Note: the PDK is modified. The flow below ran on IHP SG13G2 with a modified .lib file, in which the cells' delays, pin capacitances and power were randomly rescaled. The results are therefore not those of the original IHP SG13G2. The other PDK files (.lef, .gds, wire RC) are unchanged.

==> config.mk <==
export PLATFORM = ihp-sg13g2
export DESIGN_NAME = regfile_wb_arbiter_flat
export DESIGN_NICKNAME = d
export VERILOG_FILES = /design/src/rtl/regfile_wb_arbiter_if.sv /design/src/rtl/regfile_wb_arbiter.sv /design/src/flat_wrapper.sv
export SDC_FILE = /design/constraint.sdc
export NUM_CORES = 1
export LEC_CHECK = 0
export BUFFER_PORTS_ARGS = -buffer_cell sg13g2_buf_2
export CORE_MARGIN = 20
export CORE_UTILIZATION = 50
export DETAILED_ROUTE_END_ITERATION = 12
export LIB_FILES = /design/modified/sg13g2_stdcell_typ_1p20V_25C.lib
export PLACE_DENSITY_LB_ADDON = 0.12
export SYNTH_ARGS = -nofsm -noshare
export SYNTH_HDL_FRONTEND = slang
export SYNTH_SLANG_ARGS = --single-unit
==> constraint.sdc <==
create_clock -name i_clk -period 1.6 [get_ports i_clk]
set_input_delay 0.32 -clock i_clk [delete_from_list [all_inputs] [get_ports i_clk]]
set_output_delay 0.32 -clock i_clk [all_outputs]
set_load 0.05 [all_outputs]
==> src/rtl/regfile_wb_arbiter_if.sv <==
// Bundle of writeback, register-file write, forwarding and counter signals.
// The arbiter connects through the slave modport; the sources and the
// register file connect through the master modport.
interface regfile_wb_arbiter_if #(
   parameter int CNT_W = 16
);
   // writeback source 0 (pipeline WB stage)
   logic             i_wb0_valid;
   logic [4:0]       i_wb0_addr;
   logic [31:0]      i_wb0_data;
   logic             o_wb0_ready;
   // writeback source 1 (load/return unit)
   logic             i_wb1_valid;
   logic [4:0]       i_wb1_addr;
   logic [31:0]      i_wb1_data;
   logic             o_wb1_ready;
   // register-file write port
   logic             o_rd_wren;
   logic [4:0]       o_rd_addr;
   logic [31:0]      o_rd_data;
   // decode-stage forwarding
   logic [4:0]       i_rs1_addr;
   logic [4:0]       i_rs2_addr;
   logic             o_rs1_fwd_valid;
   logic             o_rs2_fwd_valid;
   logic [31:0]      o_rs1_fwd_data;
   logic [31:0]      o_rs2_fwd_data;
   // contention statistics
   logic             i_cnt_clr;
   logic [CNT_W-1:0] o_conflict_cnt;

   modport slave (
      input  i_wb0_valid, i_wb0_addr, i_wb0_data,
      input  i_wb1_valid, i_wb1_addr, i_wb1_data,
      input  i_rs1_addr, i_rs2_addr, i_cnt_clr,
      output o_wb0_ready, o_wb1_ready,
      output o_rd_wren, o_rd_addr, o_rd_data,
      output o_rs1_fwd_valid, o_rs2_fwd_valid,
      output o_rs1_fwd_data, o_rs2_fwd_data,
      output o_conflict_cnt
   );

   modport master (
      output i_wb0_valid, i_wb0_addr, i_wb0_data,
      output i_wb1_valid, i_wb1_addr, i_wb1_data,
      output i_rs1_addr, i_rs2_addr, i_cnt_clr,
      input  o_wb0_ready, o_wb1_ready,
      input  o_rd_wren, o_rd_addr, o_rd_data,
      input  o_rs1_fwd_valid, o_rs2_fwd_valid,
      input  o_rs1_fwd_data, o_rs2_fwd_data,
      input  o_conflict_cnt
   );
endinterface

==> src/rtl/regfile_wb_arbiter.sv <==
// Write-port arbiter for the 32x32 integer register file.
// Two writeback sources share one write port. One non-x0 write is granted
// per cycle into a registered output stage; x0 writes are acknowledged
// immediately and dropped. The staged write is forwarded to the decode
// read ports, and refused cycles are counted in a saturating counter.
module regfile_wb_arbiter #(
   parameter bit RR_EN = 1'b1,
   parameter int CNT_W = 16
) (
   input logic                  i_clk,
   input logic                  i_rst_n,
   regfile_wb_arbiter_if.slave  bus
);

   // Which source wins the next contended cycle.
   typedef enum logic {
      PTR_WB0 = 1'b0,
      PTR_WB1 = 1'b1
   } rr_ptr_t;

   rr_ptr_t          rr_ptr_q, rr_ptr_d;
   logic             wren_q, wren_d;
   logic [4:0]       addr_q, addr_d;
   logic [31:0]      data_q, data_d;
   logic [CNT_W-1:0] cnt_q, cnt_d;

   logic wb0_x0, wb1_x0;
   logic wb0_req, wb1_req;
   logic prefer0;
   logic win0, win1;
   logic stall;

   // Grant decision: depends only on valid/addr and the pointer, never on data.
   always_comb begin
      wb0_x0  = bus.i_wb0_valid & (bus.i_wb0_addr == 5'd0);
      wb1_x0  = bus.i_wb1_valid & (bus.i_wb1_addr == 5'd0);
      wb0_req = bus.i_wb0_valid & (bus.i_wb0_addr != 5'd0);
      wb1_req = bus.i_wb1_valid & (bus.i_wb1_addr != 5'd0);
      // Without round-robin source 0 always has priority.
      prefer0 = (RR_EN == 1'b0) || (rr_ptr_q == PTR_WB0);
      win0    = wb0_req & (~wb1_req | prefer0);
      win1    = wb1_req & ~win0;
      // At most one source can be refused in a cycle.
      stall   = (wb0_req & ~win0) | (wb1_req & ~win1);
   end

   // Ready is forced low while reset is held so no source believes it transferred.
   assign bus.o_wb0_ready = i_rst_n & (wb0_x0 | win0);
   assign bus.o_wb1_ready = i_rst_n & (wb1_x0 | win1);

   // Next-state for pointer, output stage and contention counter.
   always_comb begin
      rr_ptr_d = rr_ptr_q;
      wren_d   = 1'b0;
      addr_d   = addr_q;
      data_d   = data_q;
      cnt_d    = cnt_q;

      if (win0) begin
         rr_ptr_d = PTR_WB1;
         wren_d   = 1'b1;
         addr_d   = bus.i_wb0_addr;
         data_d   = bus.i_wb0_data;
      end else if (win1) begin
         rr_ptr_d = PTR_WB0;
         wren_d   = 1'b1;
         addr_d   = bus.i_wb1_addr;
         data_d   = bus.i_wb1_data;
      end

      // Clear beats increment; increment stops at all ones.
      if (bus.i_cnt_clr) begin
         cnt_d = '0;
      end else if (stall && (cnt_q != {CNT_W{1'b1}})) begin
         cnt_d = cnt_q + CNT_W'(1);
      end
   end

   // State registers; reset discards any staged write.
   always_ff @(posedge i_clk or negedge i_rst_n) begin
      if (!i_rst_n) begin
         rr_ptr_q <= PTR_WB0;
         wren_q   <= 1'b0;
         addr_q   <= 5'd0;
         data_q   <= 32'd0;
         cnt_q    <= '0;
      end else begin
         rr_ptr_q <= rr_ptr_d;
         wren_q   <= wren_d;
         addr_q   <= addr_d;
         data_q   <= data_d;
         cnt_q    <= cnt_d;
      end
   end

   assign bus.o_rd_wren      = wren_q;
   assign bus.o_rd_addr      = addr_q;
   assign bus.o_rd_data      = data_q;
   assign bus.o_conflict_cnt = cnt_q;

   // Forward the staged write for the cycle before the register file holds it.
   assign bus.o_rs1_fwd_valid = wren_q & (bus.i_rs1_addr == addr_q) & (bus.i_rs1_addr != 5'd0);
   assign bus.o_rs2_fwd_valid = wren_q & (bus.i_rs2_addr == addr_q) & (bus.i_rs2_addr != 5'd0);
   assign bus.o_rs1_fwd_data  = data_q;
   assign bus.o_rs2_fwd_data  = data_q;

endmodule
==> src/flat_wrapper.sv <==
// flat-port wrapper written by rule: the top's interface ports become plain ports
module regfile_wb_arbiter_flat 
#(
   parameter bit RR_EN = 1'b1,
   parameter int CNT_W = 16
)
  (i_clk, i_rst_n, bus_i_wb0_valid, bus_i_wb0_addr, bus_i_wb0_data, bus_i_wb1_valid, bus_i_wb1_addr, bus_i_wb1_data, bus_i_rs1_addr, bus_i_rs2_addr, bus_i_cnt_clr, bus_o_wb0_ready, bus_o_wb1_ready, bus_o_rd_wren, bus_o_rd_addr, bus_o_rd_data, bus_o_rs1_fwd_valid, bus_o_rs2_fwd_valid, bus_o_rs1_fwd_data, bus_o_rs2_fwd_data, bus_o_conflict_cnt);
  regfile_wb_arbiter_if #(.CNT_W(CNT_W)) bus_i ();
  input logic i_clk;
  input logic i_rst_n;
  input wire logic [$bits(bus_i.i_wb0_valid)-1:0] bus_i_wb0_valid;
  input wire logic [$bits(bus_i.i_wb0_addr)-1:0] bus_i_wb0_addr;
  input wire logic [$bits(bus_i.i_wb0_data)-1:0] bus_i_wb0_data;
  input wire logic [$bits(bus_i.i_wb1_valid)-1:0] bus_i_wb1_valid;
  input wire logic [$bits(bus_i.i_wb1_addr)-1:0] bus_i_wb1_addr;
  input wire logic [$bits(bus_i.i_wb1_data)-1:0] bus_i_wb1_data;
  input wire logic [$bits(bus_i.i_rs1_addr)-1:0] bus_i_rs1_addr;
  input wire logic [$bits(bus_i.i_rs2_addr)-1:0] bus_i_rs2_addr;
  input wire logic [$bits(bus_i.i_cnt_clr)-1:0] bus_i_cnt_clr;
  output wire logic [$bits(bus_i.o_wb0_ready)-1:0] bus_o_wb0_ready;
  output wire logic [$bits(bus_i.o_wb1_ready)-1:0] bus_o_wb1_ready;
  output wire logic [$bits(bus_i.o_rd_wren)-1:0] bus_o_rd_wren;
  output wire logic [$bits(bus_i.o_rd_addr)-1:0] bus_o_rd_addr;
  output wire logic [$bits(bus_i.o_rd_data)-1:0] bus_o_rd_data;
  output wire logic [$bits(bus_i.o_rs1_fwd_valid)-1:0] bus_o_rs1_fwd_valid;
  output wire logic [$bits(bus_i.o_rs2_fwd_valid)-1:0] bus_o_rs2_fwd_valid;
  output wire logic [$bits(bus_i.o_rs1_fwd_data)-1:0] bus_o_rs1_fwd_data;
  output wire logic [$bits(bus_i.o_rs2_fwd_data)-1:0] bus_o_rs2_fwd_data;
  output wire logic [$bits(bus_i.o_conflict_cnt)-1:0] bus_o_conflict_cnt;
  assign bus_i.i_wb0_valid = bus_i_wb0_valid;
  assign bus_i.i_wb0_addr = bus_i_wb0_addr;
  assign bus_i.i_wb0_data = bus_i_wb0_data;
  assign bus_i.i_wb1_valid = bus_i_wb1_valid;
  assign bus_i.i_wb1_addr = bus_i_wb1_addr;
  assign bus_i.i_wb1_data = bus_i_wb1_data;
  assign bus_i.i_rs1_addr = bus_i_rs1_addr;
  assign bus_i.i_rs2_addr = bus_i_rs2_addr;
  assign bus_i.i_cnt_clr = bus_i_cnt_clr;
  assign bus_o_wb0_ready = bus_i.o_wb0_ready;
  assign bus_o_wb1_ready = bus_i.o_wb1_ready;
  assign bus_o_rd_wren = bus_i.o_rd_wren;
  assign bus_o_rd_addr = bus_i.o_rd_addr;
  assign bus_o_rd_data = bus_i.o_rd_data;
  assign bus_o_rs1_fwd_valid = bus_i.o_rs1_fwd_valid;
  assign bus_o_rs2_fwd_valid = bus_i.o_rs2_fwd_valid;
  assign bus_o_rs1_fwd_data = bus_i.o_rs1_fwd_data;
  assign bus_o_rs2_fwd_data = bus_i.o_rs2_fwd_data;
  assign bus_o_conflict_cnt = bus_i.o_conflict_cnt;
  regfile_wb_arbiter #(.RR_EN(RR_EN), .CNT_W(CNT_W)) u_core (.i_clk(i_clk), .i_rst_n(i_rst_n), .bus(bus_i));
endmodule
==> ihp-sg13g2_excerpts/config.mk <==
# Excerpt of ihp-sg13g2/config.mk
# The design's config.mk overrides what is set with ?=.
export DONT_USE_CELLS += \
sg13g2_lgcp_1 \
sg13g2_sighold \
sg13g2_slgcp_1 \
sg13g2_dfrbp_2
export IO_PLACER_V ?= Metal2
export IO_PLACER_H ?= Metal3
export CORE_MARGIN ?= 17.5
export PLACE_DENSITY ?= 0.65
export MIN_ROUTING_LAYER    ?= Metal2
export MAX_ROUTING_LAYER    ?= Metal5
==> ihp-sg13g2_excerpts/tech.lef <==
# Excerpt of ihp-sg13g2/lef/sg13g2_tech.lef
LAYER Metal2
  TYPE ROUTING ;
  DIRECTION VERTICAL ;
  PITCH 0.48 ;
  WIDTH 0.20 ;
END Metal2
LAYER Metal3
  TYPE ROUTING ;
  DIRECTION HORIZONTAL ;
  PITCH 0.42 ;
  WIDTH 0.20 ;
END Metal3
LAYER Metal4
  TYPE ROUTING ;
  DIRECTION VERTICAL ;
  PITCH 0.48 ;
  WIDTH 0.20 ;
END Metal4
LAYER Metal5
  TYPE ROUTING ;
  DIRECTION HORIZONTAL ;
  PITCH 0.42 ;
  WIDTH 0.20 ;
END Metal5
# Excerpt of ihp-sg13g2/lef/sg13g2_stdcell.lef
SITE CoreSite
  CLASS CORE ;
  SIZE 0.48 BY 3.78 ;
END CoreSite
==> ihp-sg13g2_excerpts/setRC.tcl <==
# Excerpt of ihp-sg13g2/setRC.tcl
# Resistance in kohm and capacitance in pF, per um of wire. Final timing uses extracted values instead.
set_layer_rc -layer Metal2 -resistance 2.53519E-03 -capacitance 1.69121E-04
set_layer_rc -layer Metal3 -resistance 1.54329E-03 -capacitance 1.82832E-04
set_layer_rc -layer Metal4 -resistance 6.31424E-04 -capacitance 1.66454E-04
set_layer_rc -layer Metal5 -resistance 6.84051E-04 -capacitance 8.57431E-05
set_wire_rc -signal -resistance 2.07259E-03 -capacitance 1.73072E-04
set_wire_rc -clock -resistance 2.48603E-03 -capacitance 1.44812E-04
==> ihp-sg13g2_excerpts/modified/cells.lib <==
/* modified .lib (not the original values) */
/* Excerpt of the modified library that the flow read. It holds, for a selection of cell families,
   the type with the most total area after synthesis of the first run. It also covers part of the
   worst setup path after layout of the first run. Some of that path's arcs have their delay table,
   with only the index points near the path's slews and loads. Where several tables fit an arc's
   edges, the slowest sets its delay; tables that set no delay on this path are left out. The other
   tables are samples, cut to their first index points. Everything else is left out. */
/* /design/modified/sg13g2_stdcell_typ_1p20V_25C.lib (modified) */
library (sg13g2_stdcell_typ_1p20V_25C) {
  delay_model : table_lookup;
  capacitive_load_unit (1,pf);
  leakage_power_unit : "1pW";
  time_unit : "1ns";
  voltage_unit : "1V";
  nom_voltage : 1.2;
  power_lut_template (POWER_7x7ds1) {
    variable_1 : input_transition_time;
    variable_2 : total_output_net_capacitance;
  }
  lu_table_template (TIMING_DELAY_7x7ds1) {
    variable_1 : input_net_transition;
    variable_2 : total_output_net_capacitance;
  }
  power_lut_template (passive_POWER_7x1ds1) {
    variable_1 : input_transition_time;
  }
  cell (sg13g2_a21o_2) {
    area : 14.5152;
    pin (X) {
      direction : "output";
      function : "((A1*A2)+B1)";
      timing () {
        related_pin : "B1";
        timing_sense : positive_unate;
        timing_type : combinational;
        when : "(A1 * !A2)";
        cell_rise (TIMING_DELAY_7x7ds1) {
          index_1 ("0.0966, 0.174, 0.3294");
          index_2 ("0.001, 0.0468");
          values ( \
            "0.0687971, 0.122888", \
            "0.086193, 0.142523", \
            "0.110994, 0.171568" \
          );
        }
      }
    }
    pin (A1) {
      direction : "input";
      capacitance : 0.00336253;
    }
    pin (A2) {
      direction : "input";
      capacitance : 0.00335516;
    }
    pin (B1) {
      direction : "input";
      capacitance : 0.00318829;
    }
  }
  cell (sg13g2_a21oi_1) {
    area : 9.072;
    cell_leakage_power : 287.337;
    pin (Y) {
      direction : "output";
      function : "!((A1*A2)+B1)";
      timing () {
        related_pin : "B1";
        timing_sense : negative_unate;
        timing_type : combinational;
        when : "(A1 * !A2)";
        cell_fall (TIMING_DELAY_7x7ds1) {
          index_1 ("0.0186, 0.0966, 0.174");
          index_2 ("0.001, 0.0234");
          values ( \
            "0.0164732, 0.0550213", \
            "0.0325959, 0.089187", \
            "0.0411754, 0.114714" \
          );
        }
      }
    }
    pin (A1) {
      direction : "input";
      capacitance : 0.00349615;
    }
    pin (A2) {
      direction : "input";
      capacitance : 0.00353741;
    }
    pin (B1) {
      direction : "input";
      capacitance : 0.00333882;
    }
  }
  cell (sg13g2_and3_1) {
    area : 12.7008;
    cell_leakage_power : 334.389;
    pin (X) {
      direction : "output";
      function : "(A*B*C)";
      timing () {
        related_pin : "A";
        timing_sense : positive_unate;
        timing_type : combinational;
        cell_rise (TIMING_DELAY_7x7ds1) {
          index_1 ("0.0186, 0.0966");
          index_2 ("0.001, 0.0234");
          values ( \
            "0.0728193, 0.134061", \
            "0.098577, 0.160233" \
          );
        }
      }
    }
    pin (A) {
      direction : "input";
      capacitance : 0.00278929;
    }
    pin (B) {
      direction : "input";
      capacitance : 0.00276585;
    }
    pin (C) {
      direction : "input";
      capacitance : 0.00277473;
    }
  }
  cell (sg13g2_buf_1) {
    area : 7.2576;
    cell_leakage_power : 141.206;
    pin (X) {
      direction : "output";
      function : "A";
      internal_power () {
        related_pin : "A";
        rise_power (POWER_7x7ds1) {
          index_1 ("0.0186, 0.0966");
          index_2 ("0.001, 0.0234");
          values ( \
            "0.00548584, 0.00587944", \
            "0.00522533, 0.00554795" \
          );
        }
      }
    }
    pin (A) {
      direction : "input";
      capacitance : 0.00276134;
    }
  }
  cell (sg13g2_buf_2) {
    area : 9.072;
    pin (X) {
      direction : "output";
      function : "A";
      timing () {
        related_pin : "A";
        timing_sense : positive_unate;
        timing_type : combinational;
        cell_rise (TIMING_DELAY_7x7ds1) {
          index_1 ("0.0186, 0.0966");
          index_2 ("0.0468, 0.078");
          values ( \
            "0.0858174, 0.115578", \
            "0.112012, 0.141739" \
          );
        }
      }
    }
    pin (A) {
      direction : "input";
      capacitance : 0.0031955;
    }
  }
  cell (sg13g2_dfrbpq_1) {
    area : 48.9888;
    cell_leakage_power : 627.935;
    pin (Q) {
      direction : "output";
      function : "IQ";
      timing () {
        related_pin : "CLK";
        timing_sense : non_unate;
        timing_type : rising_edge;
        cell_rise (TIMING_DELAY_7x7ds1) {
          index_1 ("0.0186, 0.0966");
          index_2 ("0.001, 0.0234, 0.039");
          values ( \
            "0.0875347, 0.124071, 0.148328", \
            "0.108574, 0.145433, 0.169755" \
          );
        }
      }
    }
    pin (CLK) {
      direction : "input";
      capacitance : 0.00321283;
      internal_power () {
        rise_power (passive_POWER_7x1ds1) {
          index_1 ("0.0186, 0.0966");
          values ( \
            "0.0112677, 0.0108737" \
          );
        }
      }
    }
    pin (D) {
      direction : "input";
      capacitance : 0.00164676;
    }
    pin (RESET_B) {
      direction : "input";
      capacitance : 0.00590053;
    }
    ff (IQ,IQN) {
      clear : "RESET_B'";
      clocked_on : "CLK";
      next_state : "D";
    }
  }
  cell (sg13g2_inv_1) {
    area : 5.4432;
    cell_leakage_power : 124.746;
    pin (Y) {
      direction : "output";
      function : "!(A)";
      timing () {
        related_pin : "A";
        timing_sense : negative_unate;
        timing_type : combinational;
        cell_rise (TIMING_DELAY_7x7ds1) {
          index_1 ("0.0186, 0.0966");
          index_2 ("0.001, 0.0234, 0.039");
          values ( \
            "0.020976, 0.0865948, 0.1307", \
            "0.0406301, 0.129927, 0.175789" \
          );
        }
      }
    }
    pin (A) {
      direction : "input";
      capacitance : 0.00295347;
    }
  }
  cell (sg13g2_mux2_1) {
    area : 18.144;
    cell_leakage_power : 440.947;
    pin (X) {
      direction : "output";
      function : "(!S*A0)+(S*A1)";
      timing () {
        related_pin : "A0";
        timing_sense : positive_unate;
        timing_type : combinational;
        cell_rise (TIMING_DELAY_7x7ds1) {
          index_1 ("0.0186, 0.0966, 0.174");
          index_2 ("0.001, 0.0234");
          values ( \
            "0.0583219, 0.110455", \
            "0.0845385, 0.136917", \
            "0.102379, 0.155416" \
          );
        }
      }
    }
    pin (A0) {
      direction : "input";
      capacitance : 0.0025303;
    }
    pin (A1) {
      direction : "input";
      capacitance : 0.002625;
    }
    pin (S) {
      direction : "input";
      capacitance : 0.00459578;
    }
  }
  cell (sg13g2_nand3_1) {
    area : 9.072;
    cell_leakage_power : 156.933;
    pin (Y) {
      direction : "output";
      function : "!(A*B*C)";
      timing () {
        related_pin : "A";
        timing_sense : negative_unate;
        timing_type : combinational;
        cell_rise (TIMING_DELAY_7x7ds1) {
          index_1 ("0.0186, 0.0966, 0.174");
          index_2 ("0.001, 0.0234");
          values ( \
            "0.015115, 0.0527384", \
            "0.0290836, 0.0780971", \
            "0.0360151, 0.0982486" \
          );
        }
      }
    }
    pin (A) {
      direction : "input";
      capacitance : 0.00293737;
    }
    pin (B) {
      direction : "input";
      capacitance : 0.00306968;
    }
    pin (C) {
      direction : "input";
      capacitance : 0.00303875;
    }
  }
  cell (sg13g2_nor2_1) {
    area : 7.2576;
    cell_leakage_power : 116.093;
    pin (Y) {
      direction : "output";
      function : "!(A+B)";
      internal_power () {
        related_pin : "B";
        rise_power (POWER_7x7ds1) {
          index_1 ("0.0186, 0.0966");
          index_2 ("0.001, 0.0234, 0.039");
          values ( \
            "0.00313466, 0.00372097, 0.00372449", \
            "0.0030176, 0.00336552, 0.00341536" \
          );
        }
      }
    }
    pin (A) {
      direction : "input";
      capacitance : 0.00319271;
    }
    pin (B) {
      direction : "input";
      capacitance : 0.00306501;
    }
  }
  cell (sg13g2_nor3_2) {
    area : 16.3296;
    pin (Y) {
      direction : "output";
      function : "!(A+B+C)";
      timing () {
        related_pin : "C";
        timing_sense : negative_unate;
        timing_type : combinational;
        cell_rise (TIMING_DELAY_7x7ds1) {
          index_1 ("0.0186, 0.0966, 0.174");
          index_2 ("0.001, 0.0468, 0.078");
          values ( \
            "0.0425941, 0.233244, 0.359498", \
            "0.0639652, 0.260212, 0.387126", \
            "0.0770878, 0.288372, 0.415234" \
          );
        }
      }
    }
    pin (A) {
      direction : "input";
      capacitance : 0.00604767;
    }
    pin (B) {
      direction : "input";
      capacitance : 0.00603939;
    }
    pin (C) {
      direction : "input";
      capacitance : 0.00585044;
    }
  }
  cell (sg13g2_o21ai_1) {
    area : 9.072;
    cell_leakage_power : 159.566;
    pin (Y) {
      direction : "output";
      function : "!((A1+A2)*B1)";
      timing () {
        related_pin : "A2";
        timing_sense : negative_unate;
        timing_type : combinational;
        cell_rise (TIMING_DELAY_7x7ds1) {
          index_1 ("0.0186, 0.0966, 0.174");
          index_2 ("0.001, 0.0234, 0.039");
          values ( \
            "0.057899, 0.2142, 0.320499", \
            "0.0870184, 0.249472, 0.356119", \
            "0.107457, 0.283927, 0.391007" \
          );
        }
      }
    }
    pin (A1) {
      direction : "input";
      capacitance : 0.00387728;
    }
    pin (A2) {
      direction : "input";
      capacitance : 0.00384169;
    }
    pin (B1) {
      direction : "input";
      capacitance : 0.00369107;
    }
  }
  cell (sg13g2_or4_1) {
    area : 14.5152;
    cell_leakage_power : 282.969;
    pin (X) {
      direction : "output";
      function : "(A+B+C+D)";
      timing () {
        related_pin : "A";
        timing_sense : positive_unate;
        timing_type : combinational;
        cell_fall (TIMING_DELAY_7x7ds1) {
          index_1 ("0.0186, 0.0966");
          index_2 ("0.001, 0.0234");
          values ( \
            "0.191915, 0.281491", \
            "0.218885, 0.30844" \
          );
        }
      }
    }
    pin (A) {
      direction : "input";
      capacitance : 0.0024067;
    }
    pin (B) {
      direction : "input";
      capacitance : 0.00232235;
    }
    pin (C) {
      direction : "input";
      capacitance : 0.00229188;
    }
    pin (D) {
      direction : "input";
      capacitance : 0.00221553;
    }
  }
  cell (sg13g2_xnor2_1) {
    area : 14.5152;
    cell_leakage_power : 331.104;
    pin (Y) {
      direction : "output";
      function : "!(A^B)";
      timing () {
        related_pin : "A";
        timing_sense : non_unate;
        timing_type : combinational;
        cell_rise (TIMING_DELAY_7x7ds1) {
          index_1 ("0.0186, 0.0966, 0.174");
          index_2 ("0.001, 0.0234, 0.039");
          values ( \
            "0.0467806, 0.160317, 0.237658", \
            "0.0704665, 0.187981, 0.265636", \
            "0.0851806, 0.211876, 0.290201" \
          );
        }
      }
    }
    pin (A) {
      direction : "input";
      capacitance : 0.00522826;
    }
    pin (B) {
      direction : "input";
      capacitance : 0.00473213;
    }
  }
}
The following results are with the modified .lib, not the original.
* Word level (Yosys, flattened, before mapping)
Index checks and enable logic that the tools add are counted.
** Cells by class
- Reductions and logical operators :: 9
- Bitwise gates (word level) :: 22
- Equality and inequality tests :: 3
- Mux-type cells :: 10
- Add/subtract/negate cells :: 1
** Operators with widths (number)
- $mux W32 :: 2
- $mux W16 :: 2
- $reduce_bool A5 Y1 :: 4
- $add A16 B1 Y16 const B :: 1
- $ne A16 B16 Y1 const B :: 1
- $and A1 B1 Y1 :: 14
- $eq A5 B5 Y1 :: 2
- $logic_not A5 Y1 :: 2
- $mux W5 :: 2
- $mux W1 :: 4
- $not A1 Y1 :: 4
- $or A1 B1 Y1 :: 4
- $reduce_bool A2 Y1 :: 2
- $logic_and A1 B1 Y1 :: 1
** Storage, ports and cells
- Logic and storage cells :: 50
- Output and inout port bits :: 122
- Input bits :: 89
- Bits in registers :: 55

* Longest topological paths before layout
Gate-level depths: netlist of the first run.
- Depth in word-level cells :: 13
- Depth in mapped cells :: 8
- Mapped depth without buffers :: 6

* Worst setup path after synthesis of the first run
No wires, ideal clock.
- Path type :: input port to output port
- Start point :: in bus_i_wb0_addr[2]
- End point :: out bus_o_wb1_ready
- Path buffers :: 2
- Arrival time :: 1371 ps
- Cell stages on the path :: 7
- Required time :: 1280 ps
- Path slack :: -91 ps
- Cells stage by stage :: or4_1 o21ai_1 a21o_2 buf_8 buf_8 a21oi_1 nor3_1
** Between the ends
- Word-level cells in the longest chain between the ends :: 7
** Ends and longest elaborated chain
- start, declared :: line flat_wrapper.sv:12 : input wire logic [$bits(bus_i.i_wb0_addr)-1:0] bus_i_wb0_addr;
- $reduce_bool A5 Y1 :: line regfile_wb_arbiter.sv:37 : wb0_req = bus.i_wb0_valid & (bus.i_wb0_addr != 5'd0);
- $and A1 B1 Y1 :: line regfile_wb_arbiter.sv:37
- $and A1 B1 Y1 :: line regfile_wb_arbiter.sv:41 : win0 = wb0_req & (~wb1_req | prefer0);
- $not A1 Y1 :: line regfile_wb_arbiter.sv:42 : win1 = wb1_req & ~win0;
- $and A1 B1 Y1 :: line regfile_wb_arbiter.sv:42
- $or A1 B1 Y1 :: line regfile_wb_arbiter.sv:49 : assign bus.o_wb1_ready = i_rst_n & (wb1_x0 | win1);
- $and A1 B1 Y1 :: line regfile_wb_arbiter.sv:49
- end, declared :: line flat_wrapper.sv:21 : output wire logic [$bits(bus_i.o_wb1_ready)-1:0] bus_o_wb1_ready;
No other way between the ends.

* Final worst setup path of the first run
Ends and elaborated chain as after synthesis.

* The excerpt's cells in the synthesized netlist of the first run
** Cells by type
- dfrbpq_1 :: number 55, total area 2694.4 um^2
- nor2_1 :: number 94, total area 682.2 um^2
- buf_1 :: number 70, total area 508.0 um^2
- xnor2_1 :: number 8, total area 116.1 um^2
- mux2_1 :: number 6, total area 108.9 um^2
- a21oi_1 :: number 8, total area 72.6 um^2
- o21ai_1 :: number 8, total area 72.6 um^2
- nand3_1 :: number 7, total area 63.5 um^2
- inv_1 :: number 10, total area 54.4 um^2
- and3_1 :: number 4, total area 50.8 um^2
- nor3_2 :: number 3, total area 49.0 um^2
- or4_1 :: number 2, total area 29.0 um^2
- a21o_2 :: number 1, total area 14.5 um^2
- buf_2 :: number 1, total area 9.1 um^2
- types not in the excerpt (16) :: number 113, total area 1253.6 um^2
- all cells :: number 390, total area 5778.7 um^2

* Worst setup path after layout of the first run, arc by arc
With extracted wires. A load is pins plus wire; the timer also models wire resistance, so a delay can differ from the table's value at that load.
** Start of the path
- Path type :: input port to output port
- Input arrival :: 0.3200 ns
** Arcs
- buf_2 :: timing arc A->X, transitions fall->fall, wire delay to the input 0.0000 ns, input transition 0.0001 ns, load capacitance 0.0090 pF, arc delay 0.0429 ns, output arrival 0.3630 ns
- or4_1 :: timing arc A->X, transitions fall->fall, wire delay to the input 0.0000 ns, input transition 0.0176 ns, load capacitance 0.0223 pF, arc delay 0.2762 ns, output arrival 0.6392 ns
- o21ai_1 :: timing arc A2->Y, transitions fall->rise, wire delay to the input 0.0006 ns, input transition 0.1123 ns, load capacitance 0.0078 pF, arc delay 0.1414 ns, output arrival 0.7811 ns
- a21o_2 :: timing arc B1->X, transitions rise->rise, wire delay to the input 0.0000 ns, input transition 0.1221 ns, load capacitance 0.0319 pF, arc delay 0.1114 ns, output arrival 0.8925 ns
- a21oi_1 :: timing arc B1->Y, transitions rise->fall, wire delay to the input 0.0001 ns, input transition 0.0589 ns, load capacitance 0.0068 pF, arc delay 0.0371 ns, output arrival 0.9298 ns
- nor3_2 :: timing arc C->Y, transitions fall->rise, wire delay to the input 0.0001 ns, input transition 0.0466 ns, load capacitance 0.0043 pF, arc delay 0.0641 ns, output arrival 0.9940 ns
- buf_2 :: timing arc A->X, transitions rise->rise, wire delay to the input 0.0000 ns, input transition 0.0614 ns, load capacitance 0.0583 pF, arc delay 0.1102 ns, output arrival 1.1042 ns
** At the end point
- Arrival time :: 1.1056 ns
- Required time :: 1.2800 ns
- Path slack :: 0.1744 ns

The following results are with the modified .lib, not the original.
==> metrics.cfg, run 1 <==
[run_status]
status = complete, no violations

[worst_setup_path]
cp.required_ns = 1.28
worstReg2RegStart = u_core.bus.o_conflict_cnt[8]$_DFFE_PN0P_
r2r_end = u_core.bus.o_conflict_cnt[14]$_DFFE_PN0P_
regToRegSetupSlack_ns = 0.68
worstPathArrival_ns = 1.11
crit_type = in -> out
reg2reg_depth = 5
cp_max_fo = 7
start_kind = input pin
endpoint_kind = output port

[sta]
post-route-period-util = 0.8910
tns_ns = 0
relSlewSlack = 0.8914
worst_hold_slack_ns = 0.1944
finalSetupViolations = 0
clock.fmax_mhz = 701.4
period_needed_ns = 1.426
slew_viol_final = 0
worstMarginPinSlew_ns = 0.2724
rsz0062_at_grt = no
finalHoldViolations = 0
drv_fanout = 0
fin_skew_ns = 0.003141

[floorplan]
die_x_um = 147.5
dieArea_sq_um = 21760
taps = 0
num_rows = 27
core_area_sq_um = 10920
die_h_um = 147.5
io_pins = 211
start_util = 0.5290

[routing]
vias = 3000
wl_per_cell_um = 27.85
antenna_left = 0
drc = 0
viasPerCell = 5.367
dr.pass1.iters = 4
dr.first_iter.drc_count = 131
routed_wl_um = 15570

[synthesis]
avgSynthCellArea_sq_um = 14.82
ys_seq_area_frac = 0.4663
synth.distinct_cells = 30
syn-cell-area_sq_um = 5779
syn-num-nets = 479
syn_inst = 390
yosysWarningCount = 1
synth_seq_cells = 55

[min_path]
hold_path.class = reg -> reg
whs_path_depth = 2
min_from = u_core.bus.o_conflict_cnt[2]$_DFFE_PN0P_
holdPathEnd = u_core.bus.o_conflict_cnt[2]$_DFFE_PN0P_

[clock_tree]
cts-htree-levels = 3
cts_tree = built
clockRootBuffer = buf_4
postCtsSetupBuffers = 0
cts_hold_buf = 0
cts.sinks = 55
cts_made_buffers = 9
clkSlewWorstSetupHoldPaths_ns = 0.03
clk_path_buf_depth = 2
clk_latency_ns = 0.16
cts_resized = 0

[finish]
drive_gt1_frac = 0.4383
num_antenna_cells = 0
final_util = 0.6726
fillerInstances = 579
nets = 649
mostFrequentLayoutCells = 212 x buf_2, 94 x nor2_1, 55 x dfrbpq_1
instances_no_fill = 559
layout_commonest_cell = buf_2
syn2layout_area_growth_pct = 27.16

[power_and_ir_drop]
p_clk_frac = 0.139
internal_power_w = 0.002569
comb_power_share = 0.306
p_seq_frac = 0.555
peakVddDrop_mv = 3.663
power.leakage_nw = 365.6
p_sw_w = 0.001251
switching_share = 0.3274
power_density_nw_per_um2 = 520.0

[grt]
grt.total_usage = 0.09343
antenna_found_initial = 0
grt_pass1_wl_um = 22510
grt_max_degree = 9
grt_pass1_vias = 3071
grt-ovfl-total = 0

[placement]
port_buffers = 210
gp_congestion = 0.6011
post-dp-hpwl_um = 13380
place_inst = 549

[flow_run]
drv_cap = 0

-- flip-flops by register name (all words and copies together) (netlist names) --
register,cells
u_core.bus.o_rd_addr,5
u_core.bus.o_conflict_cnt,16
u_core.bus.o_rd_data,32
u_core.bus.o_rd_wren,1
u_core.rr_ptr_q,1
-- cell type report --
type	count	area [sq um]	share of cell area
clock buffers	10	139.7	0.01901
multi-input cells	245	2332	0.3173
repair buffers	238	2110	0.2872
flip-flops and latches	55	2694	0.3667
inverters	11	72.58	0.009877
-- synthesized netlist by cell type --
library cell  count  share of area
and2_1            3         0.0047
buf_4             2         0.0050
a21o_1            1         0.0022
o21ai_1           8          0.013
nor2_2           17          0.032
nor3_2            3         0.0085
a21oi_1           8          0.013
nand4_1           4         0.0075
a22oi_1           5         0.0094
buf_8             6          0.024
xnor2_1           8          0.020
nand2b_1          1         0.0016
nor2b_1           7          0.011
nor3_1           37          0.058
and4_1            3         0.0075
dfrbpq_1         55           0.47
nor4_2            1         0.0038
inv_1            10         0.0094
xor2_1            6          0.015
buf_2             1         0.0016
nand3_1           7          0.011
nor2_1           94           0.12
or4_1             2         0.0050
a21o_2            1         0.0025
inv_8             1         0.0031
nand2_1           7         0.0088
mux2_1            6          0.019
nor4_1           12          0.023
buf_1            70          0.088
and3_1            4         0.0088
-- worst max path at each step --
stage	startpoint	endpoint	slack (ns)	cells after the start
finish	bus_i_wb0_addr[2]	bus_o_wb1_ready	0.17	7
floorplan	bus_i_wb0_addr[2]	bus_o_wb1_ready	0.10	7
CTS	bus_i_wb0_addr[2]	bus_o_wb1_ready	0.16	7
detailed placement	bus_i_wb0_addr[2]	u_core.bus.o_rd_data[21]$_DFFE_PN0P_	0.12	9
global placement	bus_i_wb0_addr[2]	u_core.bus.o_rd_data[20]$_DFFE_PN0P_	0.20	9
global route	bus_i_wb0_addr[2]	bus_o_wb1_ready	0.11	7
-- logic make-up after synthesis --
family,share of synthesized area
AOI/OAI and AO/OA,0.03922
buffers and inverters,0.1316
and+or+nand+nor,0.3090
muxes,0.01884
DFF,0.4663
xor gates and xnor gates,0.03517
-- per-layer routing --
metal,vias up,routed length (um),track usage
Metal5,-,0,0
Metal4,0,266,0
Metal3,43,6793,0.1420
Metal2,1344,8508,0.2440
Metal1,1613,-,-
-- power by group through the flow --
stage	combinational (W)	clock [W]	sequential, W
final	0.00117	0.000531	0.00212
after global routing	0.00122	0.000600	0.00213
after CTS	0.00118	0.000551	0.00212
after detailed placement	0.00118	0	0.00214
after global placement	0.00116	0	0.00213
after floorplan	0.000659	0	0.00232
-- metrics by stage --
stage               area (sq um)  setup WS (ns)  power [W]
floorplan                   5786         0.1041   0.002974
global placement            7209         0.2007   0.003294
detailed placement          7209         0.1221   0.003312
CTS                         7348         0.1636   0.003847
global route                7348         0.1137   0.003949
finish                      7348         0.1743   0.003821
-- worst max-delay path, cell delays in order --
cell and delay, ns:
buf_2 0.04, or4_1 0.28, o21ai_1 0.14, a21o_2 0.11, a21oi_1 0.04, nor3_2 0.06
buf_2 0.11
Note: power is estimated with default switching activity, not from simulation.
==> run 2, diff against run 1 <==
- ABC_AREA: unset -> 1
The following results are with the modified .lib, not the original.
==> run 2 against run 1 <==
Critical path depth grew 5. Synthesized cell count grew 15%. Combinational power is essentially flat. First-iteration DRC count grew 53%. Largest power group unchanged. Highest routed layer unchanged.
==> metrics.cfg, run 2 <==
[clock_tree]
cts_hold_buf = 0
cts_resized = 0
cts_tree = built
clockRootBuffer = buf_4
clk_path_buf_depth = 2
cts-htree-levels = 3
cts_made_buffers = 9
clk_latency_ns = 0.16
postCtsSetupBuffers = 0
clkSlewWorstSetupHoldPaths_ns = 0.04
cts.sinks = 55

[grt]
grt_max_degree = 9
antenna_found_initial = 0
grt_pass1_wl_um = 23940
grt.total_usage = 0.09818
grt_pass1_vias = 3399
grt-ovfl-total = 0

[finish]
mostFrequentLayoutCells = 214 x buf_2, 126 x nand2_1, 95 x nand3_1
fillerInstances = 605
drive_gt1_frac = 0.3666
num_antenna_cells = 0
syn2layout_area_growth_pct = 29.01
register_area_sq_um = 2694
layout_commonest_cell = buf_2
nets = 712
multi_input_area_sq_um = 2386
instances_no_fill = 622
largest_reg_flops = 32

[synthesis]
synthTopCellsByCount = 126 x nand2_1, 95 x nand3_1, 81 x buf_1
synth_seq_cells = 55
syn-num-nets = 538
syn-cell-area_sq_um = 5853
synth_most_common_cell = nand2_1
synth_top_cell_area_share = 0.4603
ys_seq_area_frac = 0.4603
synth_top_cells_by_area = dfrbpq_1 46%, nand2_1 16%, nand3_1 15%
synth.distinct_cells = 23
yosysWarningCount = 1
synth_largest_area_cell = dfrbpq_1
ys.flop_type = dfrbpq_1
avgSynthCellArea_sq_um = 13.04
syn_inst = 449

[floorplan]
die_h_um = 148.2
die_x_um = 148.2
num_rows = 27
taps = 0
core_area_sq_um = 11020
dieArea_sq_um = 21960
start_util = 0.5310
io_pins = 211

[power_and_ir_drop]
comb_power_share = 0.310
internal_power_w = 0.002586
switching_share = 0.3312
peakVddDrop_mv = 5.741
power.leakage_nw = 357.3
p_seq_frac = 0.553
p_sw_w = 0.001281
power_density_nw_per_um2 = 512.2
p_clk_frac = 0.137
power_w = 0.003868

[worst_setup_path]
endpoint_kind = output port
reg2reg_depth = 12
regToRegSetupSlack_ns = 0.26
crit_type = in -> out
crit_start = bus_i_wb1_addr[3]
start_kind = input pin
cp.required_ns = 1.28
r2r_end = u_core.bus.o_conflict_cnt[6]$_DFFE_PN0P_
timing.critical_path.to = bus_o_wb1_ready
cp_max_fo = 8
worstReg2RegStart = u_core.bus.o_conflict_cnt[0]$_DFFE_PN0P_
worstPathArrival_ns = 1.06

[sta]
rsz0062_at_grt = no
finalSetupViolations = 0
clock.fmax_mhz = 725.7
post-route-period-util = 0.8613
slew_viol_final = 0
finalHoldViolations = 0
fin_skew_ns = 0.003715
drv_fanout = 0
relSlewSlack = 0.9274
period_needed_ns = 1.378
worstMarginPinSlew_ns = 0.1821
tns_ns = 0

[placement]
gp_congestion = 0.5617
place_inst = 612
port_buffers = 210
post-dp-hpwl_um = 13860

[routing]
wl_per_cell_um = 26.32
viasPerCell = 5.354
drc = 0
dr.first_iter.drc_count = 201
antenna_left = 0
routed_wl_um = 16370
vias = 3330
dr.pass1.iters = 4

[run_status]
status = complete, no violations

[min_path]
hold_path.class = reg -> reg

[flow_run]
drv_cap = 0

-- run 2: cell count changes after synthesis, sizes merged, moves of 5 or more --
| cell | delta |
|---|---|
| nor4 | -10 |
| a22oi | -5 |
| nor2 | -103 |
| nand2b | +6 |
| nand2 | +121 |
| buf | +5 |
| nand3 | +88 |
| nor3 | -33 |
| inv | +17 |
| mux2 | -6 |
| xnor2 | -6 |
-- run 2: per-stage QoR --
step	util	setup WS, ns	hold slack [ns]	area, sq um
detailed placement	0.6724	0.1967	0.1717	7412
global route	0.6851	0.1127	0.1882	7552
global placement	0.6724	0.2340	0.1688	7412
CTS	0.6851	0.1971	0.1783	7552
floorplan	-	0.2711	0.2152	5853
finish	0.6851	0.2220	0.1775	7552
-- run 2: kinds of logic (layout without fill, tap and decap cells) --
kind of cell,after synthesis,count (layout),share of synthesized area
compound gates,12,12,0.01953
xor+xnor,4,4,0.009919
flops,55,55,0.4603
simple gates,266,266,0.3782
buf+inv,112,285,0.1321
-- run 2: critical path, cell delays in order --
cell and delay (ns):
buf_2 0.04, nor3_1 0.10, nand2_1 0.05, nand2_1 0.03, inv_1 0.04, nand2_1 0.03, nand2_1 0.09, inv_1 0.16
nand2_1 0.05, nand3_1 0.02, inv_1 0.03, buf_2 0.09
-- run 2: cell type report --
cell class / count / share of cell area
clock buffers: 10 / 0.01850
inverters: 28 / 0.02018
multi-input cells: 282 / 0.3160
flip-flops and latches: 55 / 0.3568
repair buffers: 247 / 0.2886
-- run 2: power groups by stage --
stage,Sequential [W],Clock [W],Combinational [W]
4_1_cts,0.00214,0.000550,0.00121
2_1_floorplan,0.00235,0,0.000641
5_1_grt,0.00215,0.000593,0.00126
3_3_place_gp,0.00215,0,0.00119
6_report,0.00214,0.000528,0.00120
3_5_place_dp,0.00216,0,0.00121
-- run 2: worst min path at each step --
stage                                             startpoint                                        to  slack (ns)  cells after the start
finish              u_core.bus.o_conflict_cnt[7]$_DFFE_PN0P_  u_core.bus.o_conflict_cnt[7]$_DFFE_PN0P_        0.18                      2
global route        u_core.bus.o_conflict_cnt[3]$_DFFE_PN0P_  u_core.bus.o_conflict_cnt[3]$_DFFE_PN0P_        0.19                      2
CTS                 u_core.bus.o_conflict_cnt[4]$_DFFE_PN0P_  u_core.bus.o_conflict_cnt[4]$_DFFE_PN0P_        0.18                      2
detailed placement  u_core.bus.o_conflict_cnt[4]$_DFFE_PN0P_  u_core.bus.o_conflict_cnt[4]$_DFFE_PN0P_        0.17                      2
global placement    u_core.bus.o_conflict_cnt[3]$_DFFE_PN0P_  u_core.bus.o_conflict_cnt[3]$_DFFE_PN0P_        0.17                      2
floorplan                        u_core.rr_ptr_q$_DFFE_PN0P_               u_core.rr_ptr_q$_DFFE_PN0P_        0.22                      2
-- run 2: layer usage --
| layer | routed length, um | track usage | vias up |
|---|---|---|---|
| Metal5 | 0 | 0 | - |
| Metal3 | 6698 | 0.1415 | 62 |
| Metal2 | 9306 | 0.2664 | 1480 |
| Metal1 | - | - | 1788 |
| Metal4 | 363 | 0.0004245 | 0 |
==> run 3, diff against run 2 <==
- MAX_ROUTING_LAYER: unset -> Metal4
The following results are with the modified .lib, not the original.
==> run 3 against run 2 <==
First-iteration DRC count shrank 2.5%. Clock-buffer cell count unchanged. Critical path type unchanged. Hold slack barely moved.
==> metrics.cfg, run 3 (synthesis gave the netlist of run 2 again) <==
[power_and_ir_drop]
power_density_nw_per_um2 = 512.6
power.leakage_nw = 357.3
peakVddDrop_mv = 5.744

[finish]
layout_commonest_cell = buf_2
mostFrequentLayoutCells = 214 x buf_2, 126 x nand2_1, 95 x nand3_1
nets = 712
drive_gt1_frac = 0.3666
syn2layout_area_growth_pct = 29.01
num_antenna_cells = 0
largest_reg_flops = 32

[floorplan]
die_h_um = 148.2
start_util = 0.5310
num_rows = 27
die_x_um = 148.2
dieArea_sq_um = 21960
core_area_sq_um = 11020
taps = 0
io_pins = 211

[worst_setup_path]
regToRegSetupSlack_ns = 0.27
cp_max_fo = 8
slowest_delay_ns = 0.16
start_kind = input pin
reg2reg_depth = 12
worstReg2RegStart = u_core.bus.o_conflict_cnt[0]$_DFFE_PN0P_
crit_type = in -> out
crit_path_cell_trace = buf_2 -> nor3_1 -> nand2_1 -> nand2_1 -> inv_1 -> nand2_1 -> nand2_1 -> inv_1 -> nand2_1 -> nand3_1 -> inv_1 -> buf_2
endpoint_kind = output port
cp_slowest_cell = inv_1
r2r_end = u_core.bus.o_conflict_cnt[6]$_DFFE_PN0P_
worstPathArrival_ns = 1.06
cp.required_ns = 1.28
crit_top_cell = nand2_1

[clock_tree]
cts_hold_buf = 0
clockRootBuffer = buf_4
cts_resized = 0
clk_path_buf_depth = 2
clkSlewWorstSetupHoldPaths_ns = 0.04
postCtsSetupBuffers = 0
cts-htree-levels = 3
cts_tree = built
cts.sinks = 55
clk_latency_ns = 0.16
cts_made_buffers = 9

[sta]
worst_slack_ns = 0.2229
drv_fanout = 0
tns_ns = 0
relSlewSlack = 0.9262
finalSetupViolations = 0
slew_viol_final = 0
rsz0062_at_grt = no
worstMarginPinSlew_ns = 0.1851
period_needed_ns = 1.377
clock.fmax_mhz = 726.2
finalHoldViolations = 0
fin_skew_ns = 0.003172
post-route-period-util = 0.8607

[run_status]
status = complete, no violations

[min_path]
min_from = u_core.bus.o_conflict_cnt[3]$_DFFE_PN0P_
whs_path_depth = 2
holdPathEnd = u_core.bus.o_conflict_cnt[3]$_DFFE_PN0P_
hold_path.class = reg -> reg

[placement]
dpl_worst_slack_ns = 0.1967
post-dp-hpwl_um = 13860
gp_congestion = 0.7027
port_buffers = 210

[grt]
grt_pass1_wl_um = 23980
grt_pass1_vias = 3419
grt.total_usage = 0.1367
grt_max_degree = 9
grt-ovfl-total = 0
antenna_found_initial = 0

[routing]
vias = 3357
dr.pass1.iters = 4
routed_wl_um = 16450
dr.first_iter.drc_count = 196
wl_per_cell_um = 26.45
viasPerCell = 5.397
antenna_left = 0
drc = 0

[flow_run]
drv_cap = 0

run 3: metrics by stage:
| step | hold slack (ns) | power [W] | utilization | std cells | cell area [sq um] |
|---|---|---|---|---|---|
| after global routing | 0.1881 | 0.004005 | 0.6851 | 622 | 7552 |
| after global placement | 0.1688 | 0.003345 | 0.6724 | 612 | 7412 |
| final | 0.1776 | 0.003871 | 0.6851 | 622 | 7552 |
| after CTS | 0.1783 | 0.003897 | 0.6851 | 622 | 7552 |
| after detailed placement | 0.1717 | 0.003362 | 0.6724 | 612 | 7412 |
| after floorplan | 0.2152 | 0.002987 | - | 449 | 5853 |
run 3: critical path, delay by kind of cell:
family        cells  cell delay [ns]
buf+inv           5             0.36
simple gates      7             0.37
run 3: layout make-up:
type | count | area, sq um
Timing Repair Buffer | 247 | 2179
Multi-Input combinational cell | 282 | 2386
Clock buffer | 10 | 139.7
Inverter | 28 | 152.4
Sequential cell | 55 | 2694
Fill cell | 605 | 3471
run 3: where the power goes:
| part | internal, W | switching (W) | total, W |
|---|---|---|---|
| sequential | 0.00204 | 0.0000936 | 0.00214 |
| clock | 0.000213 | 0.000319 | 0.000532 |
| combinational | 0.000329 | 0.000872 | 0.00120 |
run 3: layer usage:
metal / track usage / vias to the layer above / wire [um]
Metal3: 0.1412 / 61 / 6765
Metal5: - / - / 0
Metal4: 0.0004245 / 0 / 339
Metal2: 0.2670 / 1510 / 9344
Metal1: - / 1786 / -
run 3: worst max path at each step:
stage,from,end,slack (ns),cells past startpoint
floorplan,bus_i_rs1_addr[2],bus_o_rs1_fwd_valid,0.27,4
global placement,bus_i_wb1_addr[3],bus_o_wb1_ready,0.23,12
detailed placement,bus_i_wb1_addr[3],bus_o_wb1_ready,0.20,12
CTS,bus_i_wb1_addr[3],bus_o_wb1_ready,0.20,12
global route,u_core.bus.o_conflict_cnt[0]$_DFFE_PN0P_,u_core.bus.o_conflict_cnt[6]$_DFFE_PN0P_,0.11,12
finish,bus_i_wb1_addr[3],bus_o_wb1_ready,0.22,12
